### config.mk
export PLATFORM = asap7
export DESIGN_NAME = lsu_ctrl
export DESIGN_NICKNAME = d
export VERILOG_FILES = /design/src/rtl/lsu_ctrl.sv
export SDC_FILE = /design/constraint.sdc
export NUM_CORES = 1
export LEC_CHECK = 0
export BUFFER_PORTS_ARGS = -buffer_cell BUFx2_ASAP7_75t_R
export CAP_MARGIN = 20
export CORE_UTILIZATION = 59
export CORNER = TC
export CTS_CLUSTER_SIZE = 25
export DETAILED_ROUTE_END_ITERATION = 7
export PLACE_DENSITY = 0.83
export SYNTH_ARGS = -nofsm -noshare
export SYNTH_HDL_FRONTEND = slang
export SYNTH_SLANG_ARGS = --single-unit
### constraint.sdc
# times in ps, capacitances in fF
create_clock -name clk -period 570 [get_ports clk]
set_input_delay 85.5 -clock clk [delete_from_list [all_inputs] [get_ports clk]]
set_output_delay 85.5 -clock clk [all_outputs]
set_load 2 [all_outputs]
### src/rtl/lsu_ctrl.sv
`default_nettype none
// ============================================================================
// Module   : lsu_ctrl
// Brief    : Load/store unit; initiates dm_* transactions, splits misaligned
//            accesses into byte transactions and reassembles load data.
// Revision : 1.0
// ============================================================================
module lsu_ctrl #(
    parameter int MEM_BYTES   = 16384,
    parameter bit MISALIGN_EN = 1'b1
) (
    input  logic        clk,
    input  logic        rst_n,
    input  logic        req_valid,
    output logic        req_ready,
    input  logic        req_we,
    input  logic [1:0]  req_size,
    input  logic        req_unsigned,
    input  logic [31:0] req_addr,
    input  logic [31:0] req_wdata,
    output logic        resp_valid,
    output logic [31:0] resp_rdata,
    output logic        resp_err,
    output logic [2:0]  dm_rd_ctrl,
    output logic [1:0]  dm_wr_ctrl,
    output logic [31:0] dm_addr,
    output logic [31:0] dm_din,
    input  logic [31:0] dm_dout
);

    typedef enum logic [1:0] {
        S_IDLE   = 2'd0,
        S_ACCESS = 2'd1,
        S_SPLIT  = 2'd2,
        S_RESP   = 2'd3
    } state_t;

    state_t      r_state;
    logic        r_we;
    logic        r_uns;
    logic [1:0]  r_size;
    logic [1:0]  r_k;
    logic [31:0] r_addr;
    logic [31:0] r_wdata;
    logic [31:0] r_asm;

    logic [32:0] w_nbytes;
    logic [32:0] w_last_byte;
    logic        w_misaligned;
    logic        w_err;
    logic [2:0]  w_rd_ctrl;
    logic [31:0] w_din;

    logic [1:0]  w_k_next;
    logic        w_k_last;
    logic [31:0] w_asm_next;
    logic [31:0] w_split_rdata;

    always_comb begin
        w_nbytes     = 33'd1;
        w_rd_ctrl    = req_unsigned ? 3'b010 : 3'b001;
        w_din        = {4{req_wdata[7:0]}};
        w_misaligned = 1'b0;
        case (req_size)
            2'b01: begin
                w_nbytes     = 33'd2;
                w_rd_ctrl    = req_unsigned ? 3'b100 : 3'b011;
                w_din        = {2{req_wdata[15:0]}};
                w_misaligned = req_addr[0];
            end
            2'b10: begin
                w_nbytes     = 33'd4;
                w_rd_ctrl    = 3'b101;
                w_din        = req_wdata;
                w_misaligned = |req_addr[1:0];
            end
            default: ;
        endcase
    end

    // 33-bit sum so that a wrap past 2^32 lands above MEM_BYTES
    assign w_last_byte = {1'b0, req_addr} + w_nbytes - 33'd1;
    assign w_err = (req_size == 2'b11) || (w_last_byte >= 33'(MEM_BYTES)) ||
                   (w_misaligned && !MISALIGN_EN);

    assign w_k_next = r_k + 2'd1;
    assign w_k_last = (r_k == ((r_size == 2'b10) ? 2'd3 : 2'd1));

    always_comb begin
        w_asm_next                      = r_asm;
        w_asm_next[{r_k, 3'b000} +: 8]  = dm_dout[7:0];
    end

    always_comb begin
        w_split_rdata = w_asm_next;
        if (r_size == 2'b01) begin
            w_split_rdata = r_uns ? {16'h0, w_asm_next[15:0]}
                                  : {{16{w_asm_next[15]}}, w_asm_next[15:0]};
        end
    end

    always_ff @(posedge clk or negedge rst_n) begin
        if (!rst_n) begin
            r_state    <= S_IDLE;
            r_we       <= 1'b0;
            r_uns      <= 1'b0;
            r_size     <= 2'b00;
            r_k        <= 2'd0;
            r_addr     <= 32'h0;
            r_wdata    <= 32'h0;
            r_asm      <= 32'h0;
            req_ready  <= 1'b1;
            resp_valid <= 1'b0;
            resp_err   <= 1'b0;
            resp_rdata <= 32'h0;
            dm_rd_ctrl <= 3'b000;
            dm_wr_ctrl <= 2'b00;
            dm_addr    <= 32'h0;
            dm_din     <= 32'h0;
        end else begin
            case (r_state)
                S_IDLE: begin
                    if (req_valid && req_ready) begin
                        r_we      <= req_we;
                        r_uns     <= req_unsigned;
                        r_size    <= req_size;
                        r_addr    <= req_addr;
                        r_wdata   <= req_wdata;
                        r_k       <= 2'd0;
                        r_asm     <= 32'h0;
                        req_ready <= 1'b0;
                        if (w_err) begin
                            r_state    <= S_RESP;
                            resp_valid <= 1'b1;
                            resp_err   <= 1'b1;
                            resp_rdata <= 32'h0;
                        end else begin
                            r_state <= w_misaligned ? S_SPLIT : S_ACCESS;
                            dm_addr <= req_addr;
                            if (req_we) begin
                                dm_wr_ctrl <= w_misaligned ? 2'b01 : (req_size + 2'd1);
                                dm_din     <= w_misaligned ? {4{req_wdata[7:0]}} : w_din;
                            end else begin
                                dm_rd_ctrl <= w_misaligned ? 3'b010 : w_rd_ctrl;
                            end
                        end
                    end
                end
                S_ACCESS: begin
                    r_state    <= S_RESP;
                    resp_valid <= 1'b1;
                    resp_err   <= 1'b0;
                    resp_rdata <= r_we ? 32'h0 : dm_dout;
                    dm_rd_ctrl <= 3'b000;
                    dm_wr_ctrl <= 2'b00;
                    dm_addr    <= 32'h0;
                    dm_din     <= 32'h0;
                end
                S_SPLIT: begin
                    if (!r_we) begin
                        r_asm <= w_asm_next;
                    end
                    if (w_k_last) begin
                        r_state    <= S_RESP;
                        resp_valid <= 1'b1;
                        resp_err   <= 1'b0;
                        resp_rdata <= r_we ? 32'h0 : w_split_rdata;
                        dm_rd_ctrl <= 3'b000;
                        dm_wr_ctrl <= 2'b00;
                        dm_addr    <= 32'h0;
                        dm_din     <= 32'h0;
                    end else begin
                        r_k     <= w_k_next;
                        dm_addr <= r_addr + 32'(w_k_next);
                        if (r_we) begin
                            dm_din <= {4{r_wdata[{w_k_next, 3'b000} +: 8]}};
                        end
                    end
                end
                default: begin
                    r_state    <= S_IDLE;
                    req_ready  <= 1'b1;
                    resp_valid <= 1'b0;
                    resp_err   <= 1'b0;
                    resp_rdata <= 32'h0;
                end
            endcase
        end
    end

endmodule
`default_nettype wire
### After elaboration in Yosys (flattened, before gate mapping)

Index checks and enable logic that the tools add are counted.

* flip-flop bits (word level): 208
* latch bits: 0
* memory bits (writable): 0
* ROM bits: 0
* bits of input ports: 103
* output and inout port bits: 104
* logic and storage cells: 119
* memories: 0

* add/subtract/negate cells: 6
* multipliers: 0
* div/mod/pow operators: 0
* order comparisons: 1
* eq/ne operators: 17
* shifts and indexed selects: 3
* multiplexer cells: 58
* bitwise operators: 1
* reductions and logical operators: 17

Operators by type and width (count)
* $mux W32: 18
* $pmux W32 S3: 3
* $pmux W32 S2: 2
* $add A32 B33 Y33: 1
* $ge A33 B15 Y1 const B: 1
* $sub A33 B1 Y33 const B: 1
* $add A32 B2 Y32: 1
* $bwmux W32: 1
* $shift A8 B7 Y32 const A: 1
* $shiftx A32 B6 Y8: 1
* $shiftx A8 B7 Y32: 1
* $mux W2: 13
* $mux W3: 6
* $ne A2 B2 Y1 const B: 8
* $reduce_and A5 Y1: 3
* $pmux W2 S3: 2
* $pmux W3 S2: 2
* $reduce_and A3 Y1: 4
* $pmux W3 S3: 1
* $eq A2 B2 Y1 const B: 4
* $neg A5 Y7: 1
* $eq A2 B1 Y1 const B: 3
* $pmux W1 S2: 3
* $reduce_and A2 Y1: 3
* other kinds (13): 19

### Longest topological paths before layout

Gate-level depths: netlist of the first run.

* depth after elaboration: 9
* gate-level depth with buffers: 14
* depth with buffers taken out: 11

### Worst setup path before layout of the first run

No wires, ideal clock.

* path kind: input port to flip-flop
* from: input req_addr[2]
* to: register dm_din[10]
* library setup time: 28.5 ps
* data arrival time: 513.2 ps
* required time: 541.5 ps
* path slack: 28.3 ps
* stages on the path: 14
* path buffers: 3
* path through: BUFx2 -> INVx1 -> AO21x1 -> OR5x1 -> AOI211x1 -> OA31x2 -> XNOR2x2 -> OR5x1 -> OR3x1 -> OA21x2 -> OR3x1 -> BUFx6f -> BUFx12f -> AOI22x1

* longest elaborated chain between the ends: 6

RTL lines
* start, declared: RTL line 19 `input logic [31:0] req_addr,`
* $add A32 B33 Y33: RTL line 82 `assign w_last_byte = {1'b0, req_addr} + w_nbytes - 33'd1;`
* $sub A33 B1 Y33: RTL line 82
* $ge A33 B15 Y1: RTL line 83 `assign w_err = (req_size == 2'b11) || (w_last_byte >= 33'(MEM_BYTES)) ||`
* $logic_or A1 B1 Y1: RTL line 83
* $ne A2 B2 Y1 (no source line)
* $reduce_and A5 Y1 (no source line)
* end signal, assigned: RTL line 142 `dm_din <= w_misaligned ? {4{req_wdata[7:0]}} : w_din;`
* end signal, assigned: RTL line 176 `dm_din <= {4{r_wdata[{w_k_next, 3'b000} +: 8]}};`
* end, declared: RTL line 27 `output logic [31:0] dm_din,`

Every way passes these cells.
A chain may end at the register's enable or synchronous reset.

### Worst setup path in the final report of the first run

* from: register r_k[1]
* to: register dm_addr[31]

* longest elaborated chain between the ends: 4
* elaborated cells between the ends (all ways): 5
* those cells by class: 2 x add/sub; 1 x eq/ne; 2 x mux

RTL lines
* start, declared: RTL line 42 `logic [1:0] r_k;`
* start signal, assigned: RTL line 173 `r_k <= w_k_next;`
* $add A2 B1 Y2: RTL line 86 `assign w_k_next = r_k + 2'd1;`
* $add A32 B2 Y32: RTL line 174 `dm_addr <= r_addr + 32'(w_k_next);`
* $mux W32 (*): RTL line 163 `if (w_k_last) begin`
* $pmux W32 S3 (*): RTL line 121 `case (r_state)`
* end signal, assigned: RTL line 139 `dm_addr <= req_addr;`
* end signal, assigned: RTL line 174
* end, declared: RTL line 26 `output logic [31:0] dm_addr,`

Mark *: on every way between the ends. The rest lies on a longest branch, timed or not.

==> run_results.csv, run 1 <==
group,metric,value,unit
run_status,status,"completed",
clock_tree,cts_max_level,1,
synthesis,synth-adder-area-share,0,%
final_layout,drive_above_1_share,25.8,%
pwr,leakage,151,nW
min_path,hp-class,"in2reg",
floorplanning,die_y,20.5,um
setup_path,worstSetupPathType,"reg2reg",
synthesis,synth.distinct_cells,40,
placed_design,dpl_cell_area,226,um2
routing,routed_via_density,7.78,
min_path,min_from,"req_wdata[17]",
synthesis,async_flop_share,100,%
final_layout,final_area,234,um2
clock_tree,cts_tree,"built",
placed_design,io_buffers,206,
final_layout,area_delta_synth_final,15.7,%
routing,vias,15900,
global_route,grt_pass1_vias,14200,
synthesis,yosys-top-cells-count,"223 x INVx1, 208 x DFFASRHQNx1, 153 x AO21x1, 122 x NOR2x1, 101 x BUFx2",
timing,finalCritPeriodShare,96.3,%
synthesis,ys_warn_count,1,
clock_tree,clk_pin_slew,17,ps
setup_path,reg2reg_depth,11,
pwr,power_density,12600,mW/mm2
pwr,ir_drop,0.00462,V
routing,wirelength,4.76,mm
synthesis,synth-simple-area-share,18.6,%
floorplanning,initial_core_util,59.6,%
global_route,grt_pass1_wl,7.28,mm
synthesis,synth_ff_type,"DFFASRHQNx1",
clock_tree,cts_root_buf,"BUFx4",
floorplanning,io-pin-count,207,
setup_path,worstPathArrival,628,ps
timing,final.setup_skew,9.57,ps
run,cap_violations,0,
synthesis,ys_ff_latch,208,
synthesis,ys_seq_area_share,39.0,%
placed_design,dp_hpwl,3.58,mm
timing,hold_ws,8.09,ps
setup_path,crit_path_max_fanout,5,
final_layout,antenna_cells,0,
clock_tree,clock-sinks,208,
setup_path,worst_ep_required_time,649,ps
clock_tree,ctsResizeCount,0,
synthesis,synth_most_common_cell,"INVx1",
clock_tree,cts_buffer_depth,3,
floorplanning,fp.dieW,20.5,um
synthesis,netlist.area_leader.share,39.0,%
synthesis,synthTopCellsByArea,"DFFASRHQNx1 39%, AO21x1 6.6%, NOR2x1 5.3%",
global_route,grt_max_degree,112,
setup_path,worst_setup_path_end_kind,"flip-flop",
synthesis,synth_area_per_cell,0.134,um2
timing,final_hold_viol_count,0,
routing,drtAntennaViolNets,0,
timing,max_freq,1820,MHz
setup_path,r2r-start,"r_k[1]",
global_route,overflow,0,
synthesis,yosys.area.top_type,"DFFASRHQNx1",
synthesis,netlist_instances,1505,
placed_design,gp_congestion,0.610,
routing,drtIter0Drc,672,
timing,worstMarginPinSlew,264,ps
synthesis,synth_xor_area_share,3.98,%
floorplanning,fp.dieArea,421,um2
timing,setup_viol,0,
routing,wl_per_cell,2.33,um
timing,period_needed,549,ps
synthesis,synth-compound-area-share,29.0,%
floorplanning,coreArea,339,um2
global_route,grt_usage,13.4,%
setup_path,reg2reg_to,"dm_addr[31]",
timing,slew_headroom,17.5,%
timing,rsz0062_at_grt,"no",
floorplanning,row_count,68,
synthesis,syn_area,202,um2
routing,dr.pass1.iters,4,
clock_tree,clk_latency,101,ps
setup_path,cp-start-kind,"flip-flop",
setup_path,reg2reg_slack,21,ps
synthesis,synth_comb_area_leader,"compound AO/OA/AOI/OAI gates",
clock_tree,cts_buffers,26,
min_path,hold_end,"r_wdata[17]",
setup_path,crit_start,"r_k[1]",
final_layout,layout.nets,1988,
timing,slew_violations,0,
routing,drc,0,
min_path,holdPathStages,2,
-- layer usage --
metal / global-route usage, % / up-vias / part of all wire (%) / wire length [um]
M1: - / 5811 / - / -
M2: 30.4 / 8576 / 31 / 1490
M3: 28.6 / 1307 / 51 / 2440
M4: 3.27 / 181 / 14 / 651
M5: 3.02 / 0 / 3.7 / 177
M6: 0 / 0 / 0 / 0
M7: 0 / - / 0 / 0
-- how the worst max path moves through the flow --
stage,endpoint,slack [ps],cells after the start
final,dm_addr[31],21,11
after global routing,dm_addr[31],11,11
after CTS,dm_addr[31],24,11
after detailed placement,dm_din[4],-0.03,13
after global placement,dm_din[22],9,13
after floorplan,dm_din[10],28,14
-- what timing repair did --
action                                 in CTS  in global routing
setup buffers                               0                  0
endpoints found under the hold margin       0                  4
hold buffers                                0                  4
-- final cells by class --
type | instances | area, um2
timing repair buffer | 259 | 20.2
clock buffer | 46 | 7.49
inverter | 223 | 9.75
fill | 1818 | 105
sequential | 208 | 78.8
tie | 208 | 9.10
clock inverter | 2 | 0.175
tap | 136 | 3.97
multi-input combinational | 959 | 104
-- sequential cells by signal, indices dropped and copies added (netlist names), 3 cells and up --
name        flops
r_wdata        32
r_addr         32
dm_addr        32
dm_rd_ctrl      3
r_asm          32
resp_rdata     32
dm_din         32
-- kinds of logic after synthesis --
logic type,after synthesis
XOR/XNOR,50
buffers and inverters,337
AND/OR/NAND/NOR,405
other,1
flip-flops,208
AO/OA/AOI/OAI,504
-- metrics by stage --
step	setup WS [ps]	setup TNS (ps)	std cells	total power, mW	util [%]
after detailed placement	-0.0293	-0.0293	1989	2.54	66.7
final	21.2	0	2041	2.96	69.0
after global placement	9.31	0	1988	2.51	66.6
after floorplan	28.3	0	1712	2.27	-
after global routing	11.0	0	2041	3.06	69.0
after CTS	24.4	0	2037	2.95	68.9
-- power by group --
group | internal, mW | leakage [nW] | total, mW | switching (mW)
clock | 0.252 | 10.4 | 0.412 | 0.160
combinational | 0.718 | 105 | 1.62 | 0.903
sequential | 0.739 | 35.6 | 0.927 | 0.188
total | 1.71 | 151 | 2.96 | 1.25
-- critical path: stages (launching register included) --
cell and delay (ps):
DFFASRHQNx1 85, BUFx3 36, AO221x1 47, OR5x1 58, OR2x2 29, OR4x1 44
OR5x1 64, OR3x1 40, OR2x2 31, OR3x1 35, XOR2x2 35, AO22x2 21
-- cells in the final DEF (no fill, tap or decap), drive strengths merged, types with 20 or more instances in the layout --
| cell | synthesis | routed |
|---|---|---|
| OR2 | 20 | 20 |
| XNOR2 | 30 | 30 |
| AOI22 | 60 | 60 |
| AND3 | 25 | 25 |
| OR4 | 20 | 20 |
| DFFASRHQN | 208 | 208 |
| OA21 | 43 | 43 |
| BUF | 114 | 305 |
| AO22 | 33 | 33 |
| AND4 | 29 | 29 |
| AO21 | 153 | 153 |
| NOR2 | 123 | 123 |
| NAND2 | 88 | 88 |
| AO32 | 58 | 58 |
| OA211 | 31 | 31 |
| TIEHI | 1 | 208 |
| AO221 | 31 | 31 |
| OR3 | 40 | 40 |
| XOR2 | 20 | 20 |
| AND2 | 28 | 28 |
| AOI21 | 49 | 49 |
| INV | 223 | 225 |
(Power assumes the default switching activity.)
==> run 2: changes to the inputs <==
--- a/config.mk
+++ b/config.mk
@@ -7,6 +7,7 @@
 export LEC_CHECK = 0
 export BUFFER_PORTS_ARGS = -buffer_cell BUFx2_ASAP7_75t_R
 export CAP_MARGIN = 20
+export CORE_ASPECT_RATIO = 1.5
 export CORE_UTILIZATION = 59
 export CORNER = TC
 export CTS_CLUSTER_SIZE = 25
==> run_results.csv, run 2 (same netlist as run 1, synthesis figures left out) <==
group,metric,value,unit
run_status,status,"completed",
pwr,power_density,12400,mW/mm2
timing,period_needed,540,ps
floorplanning,die_y,24.7,um
placed_design,io_buffers,206,
floorplanning,fp.dieArea,422,um2
placed_design,gp_congestion,0.598,
final_layout,multiInputGateArea,104,um2
setup_path,worstPathArrival,605,ps
timing,final_hold_viol_count,0,
clock_tree,cts_setup_buffers,0,
clock_tree,ctsResizeCount,0,
floorplanning,fp.dieW,17.1,um
final_layout,regArea,78.8,um2
clock_tree,cts_max_level,1,
pwr,leakage,148,nW
routing,vias,16000,
setup_path,worst_setup_path_end_kind,"flip-flop",
global_route,grt_max_degree,138,
timing,final.setup_skew,9.52,ps
clock_tree,cts_buffers,13,
timing,rsz0062_at_grt,"no",
routing,drtAntennaViolNets,0,
global_route,grt_usage,13.6,%
setup_path,reg2reg_slack,30,ps
routing,drtIter0Drc,399,
global_route,grt_pass1_wl,7.59,mm
timing,finalCritPeriodShare,94.8,%
clock_tree,cts_buffer_depth,3,
timing,max_freq,1850,MHz
final_layout,layout.nets,1973,
routing,wirelength,4.92,mm
final_layout,antenna_cells,0,
run,cap_violations,0,
placed_design,dpl_cell_area,227,um2
final_layout,area_delta_synth_final,14.9,%
timing,setup_viol,0,
routing,routed_via_density,7.82,
pwr,ir_drop,0.00575,V
routing,wl_per_cell,2.41,um
floorplanning,coreArea,338,um2
timing,slew_headroom,24.1,%
global_route,grt_pass1_vias,14200,
pwr,total_power,2.89,mW
placed_design,dp_hpwl,3.70,mm
timing,finalSetupTns,0,ps
clock_tree,cts_root_buf,"BUFx8",
routing,drc,0,
final_layout,final_cell_mix,"223 x INVx1, 208 x DFFASRHQNx1, 208 x TIEHIx1, 205 x BUFx2, 151 x AO21x1",
clock_tree,clk_latency,84,ps
final_layout,layout_commonest_cell,"INVx1",
final_layout,n_fill_cell,1834,
timing,slew_violations,0,
clock_tree,clk_pin_slew,18,ps
clock_tree,cts_tree,"built",
setup_path,cp-start-kind,"flip-flop",
floorplanning,initial_core_util,59.9,%
setup_path,worst_ep_required_time,635,ps
routing,dr.pass1.iters,4,
min_path,hp-class,"in2async",
global_route,overflow,0,
setup_path,worstSetupPathType,"reg2reg",
final_layout,final_area,232,um2
floorplanning,row_count,83,
clock_tree,clock-sinks,208,
setup_path,crit_path_max_fanout,5,
timing,worstMarginPinSlew,243,ps
final_layout,drive_above_1_share,24.6,%
floorplanning,io-pin-count,207,
clock_tree,postCtsHoldBufs,0,
## run 2: cell count changes in the layout (fill, tap and decap cells not counted)
cell,change
INVx5,-1
BUFx6f,-1
BUFx8,-26
CKINVDCx6p67,+1
BUFx4,-3
BUFx24,-1
INVx8,+1
BUFx10,-1
BUFx3,+3
BUFx16f,+10
BUFx2,-11
## run 2: report_power, final
group | internal (mW) | switching [mW]
Sequential | 0.738 | 0.189
Combinational | 0.722 | 0.909
Clock | 0.176 | 0.157
Total | 1.64 | 1.25
## run 2: final cells by class
class,count,area share (%)
Sequential cell,208,33.9
Inverter,223,4.20
Multi-Input combinational cell,959,45.0
Clock buffer,18,2.02
Clock inverter,3,0.245
Tie cell,208,3.92
Tap cell,166,2.08
Timing Repair Buffer,257,8.63
## run 2: layer usage
layer  vias up  track usage [%]  routed length, um
M6           0                0                  0
M2        8669             30.0               1510
M7           -                0                  0
M4         166             2.47                618
M1        5768                -                  -
M3        1363             30.1               2600
M5           0             3.77                192
## run 2: metrics by stage
stage	hold slack, ps	worst slack (ps)	util, %	std cells
6_report	8.80	29.6	68.8	2042
5_1_grt	7.99	11.0	68.8	2042
4_1_cts	14.7	28.4	68.8	2042
3_5_place_dp	57.2	4.86	67.2	2021
3_3_place_gp	57.0	7.12	67.2	2020
2_1_floorplan	54.8	28.3	-	1712
## run 2: final timing paths
kind                          startpoint           to  cells after the start
hold / removal                     rst_n   dm_din[25]                      1
setup / recovery                  r_k[1]  dm_addr[31]                     11
min in group clk           req_wdata[21]  r_wdata[21]                      2
hold reg to reg               dm_addr[1]   dm_addr[1]                      1
max in group asynchronous          rst_n    r_asm[27]                      2
setup reg to reg                  r_k[1]  dm_addr[31]                     11
## run 2: critical path, cell delays in order (launching register included)
cell,delay [ps]
DFFASRHQNx1,81
AO21x1,32
AO221x1,41
OR5x1,56
OR2x2,35
OR4x1,50
OR5x1,61
OR3x1,38
OR2x2,32
OR3x1,37
XOR2x2,36
AO22x2,20
==> run 3: changes to the inputs <==
--- a/config.mk
+++ b/config.mk
@@ -12,7 +12,7 @@
 export CORNER = TC
 export CTS_CLUSTER_SIZE = 25
 export DETAILED_ROUTE_END_ITERATION = 7
-export PLACE_DENSITY = 0.83
+export PLACE_DENSITY = 0.94
 export SYNTH_ARGS = -nofsm -noshare
 export SYNTH_HDL_FRONTEND = slang
 export SYNTH_SLANG_ARGS = --single-unit
==> run_results.csv, run 3 (same netlist as run 1, synthesis figures left out) <==
group,metric,value,unit
setup_path,worst_setup_path_end_kind,"flip-flop",
setup_path,worst_ep_required_time,630,ps
timing,final.setup_skew,7.73,ps
final_layout,drive_above_1_share,24.5,%
routing,wirelength,4.88,mm
final_layout,layout.nets,1968,
timing,finalSetupTns,0,ps
clock_tree,cts_max_level,1,
routing,m3_length,2.68,mm
routing,dr.pass1.iters,4,
min_path,hp-class,"in2async",
run_status,status,"completed",
routing,m2Wirelength,1.39,mm
pwr,ir_drop,0.00783,V
final_layout,final_cell_mix,"223 x INVx1, 208 x DFFASRHQNx1, 208 x TIEHIx1, 206 x BUFx2, 151 x AO21x1",
global_route,grt_pass1_wl,7.50,mm
clock_tree,ctsResizeCount,0,
clock_tree,clock-sinks,208,
clock_tree,cts_root_buf,"BUFx8",
timing,finalCritPeriodShare,91.4,%
clock_tree,cts_buffers,13,
floorplanning,initial_core_util,59.9,%
clock_tree,cts_buffer_depth,3,
pwr,leakage,148,nW
floorplanning,row_count,83,
pwr,power_density,12400,mW/mm2
routing,drtIter0Drc,488,
pwr,total_power,2.89,mW
placed_design,gp_congestion,0.614,
run,cap_violations,0,
timing,final_hold_viol_count,0,
global_route,grt_max_degree,101,
final_layout,antenna_cells,0,
clock_tree,clk_pin_slew,17,ps
placed_design,placedCellCount,2016,
final_layout,layout_commonest_cell,"INVx1",
floorplanning,coreArea,338,um2
timing,slew_headroom,18.0,%
routing,vias,16000,
pwr,switching_share,43.5,%
global_route,grt_pass1_vias,14100,
placed_design,dp_hpwl,3.73,mm
setup_path,crit_path_max_fanout,5,
global_route,overflow,0,
final_layout,fin_cells,2038,
clock_tree,cts_tree,"built",
routing,m4_length,623,um
pwr,power_frac_comb,56.9,%
floorplanning,io-pin-count,207,
floorplanning,fp.dieW,17.1,um
floorplanning,die_y,24.7,um
pwr,power.internal,1.63,mW
pwr,pwr-share-clk,11.1,%
floorplanning,fp.dieArea,422,um2
clock_tree,clk_latency,82,ps
timing,setup_viol,0,
placed_design,io_buffers,206,
timing,max_freq,1920,MHz
clock_tree,postCtsHoldBufs,0,
pwr,seqPwrFrac,32.0,%
routing,drc,0,
timing,period_needed,521,ps
routing,routed_via_density,7.83,
timing,rsz0062_at_grt,"no",
setup_path,worstPathArrival,581,ps
setup_path,cp-start-kind,"flip-flop",
final_layout,post-route-util,68.7,%
pwr,p_sw,1.26,mW
global_route,grt_usage,13.4,%
setup_path,worstSetupPathType,"reg2reg",
timing,hold_ws,5.11,ps
timing,worstMarginPinSlew,262,ps
routing,wl_per_cell,2.39,um
routing,drtAntennaViolNets,0,
final_layout,area_delta_synth_final,14.8,%
clock_tree,cts_setup_buffers,0,
timing,slew_violations,0,
[run 3: worst paths after layout]
kind,start,to,slack [ps],cells past startpoint
worst max-delay path,r_k[1],dm_addr[31],49,11
worst min-delay path,rst_n,dm_addr[15],5,1
worst max register to register,r_k[1],dm_addr[31],49,11
worst min register to register,dm_din[30],dm_din[30],56,1
max in group asynchronous,rst_n,resp_rdata[26],328,2
min in group clk,req_wdata[24],r_wdata[24],27,2
[run 3: area by class of cell]
type | instances | area [um2]
fillers | 1598 | 106
multi-input cells | 959 | 104
flip-flops and latches | 208 | 78.8
repair buffers | 252 | 20.1
inverters | 223 | 9.75
tie cells | 208 | 9.10
well taps | 166 | 4.84
clock buffers | 16 | 4.21
clock inverters | 6 | 0.787
[run 3: worst max-delay path: stages, from the launching register on]
cell	delay [ps]
DFFASRHQNx1	82
AO21x1	33
AO221x1	33
OR5x1	54
OR2x2	29
OR4x1	47
OR5x1	61
OR3x1	38
OR2x2	32
OR3x1	35
XOR2x2	35
AO22x2	20
[run 3: metal layers]
metal  GRT usage, %  up-vias  share of wire (%)
M5             3.43        4                3.7
M1                -     5759                  -
M6                0        4                  0
M4             2.81      166                 13
M7                0        -              0.021
M2             27.9     8625                 29
M3             30.9     1400                 55
[run 3: through the flow]
| step | worst slack [ps] | area [um2] |
|---|---|---|
| after floorplan | 28.3 | 211 |
| after global placement | 14.1 | 227 |
| after detailed placement | 4.18 | 227 |
| after CTS | 46.3 | 232 |
| after global routing | 33.5 | 232 |
| final | 49.0 | 232 |
[run 3: power groups by stage]
stage / Combinational, mW / Clock (mW) / Sequential (mW)
floorplan: 1.37 / 0 / 0.900
global placement: 1.60 / 0 / 0.926
detailed placement: 1.63 / 0 / 0.932
CTS: 1.63 / 0.322 / 0.923
global route: 1.71 / 0.334 / 0.936
finish: 1.64 / 0.321 / 0.925
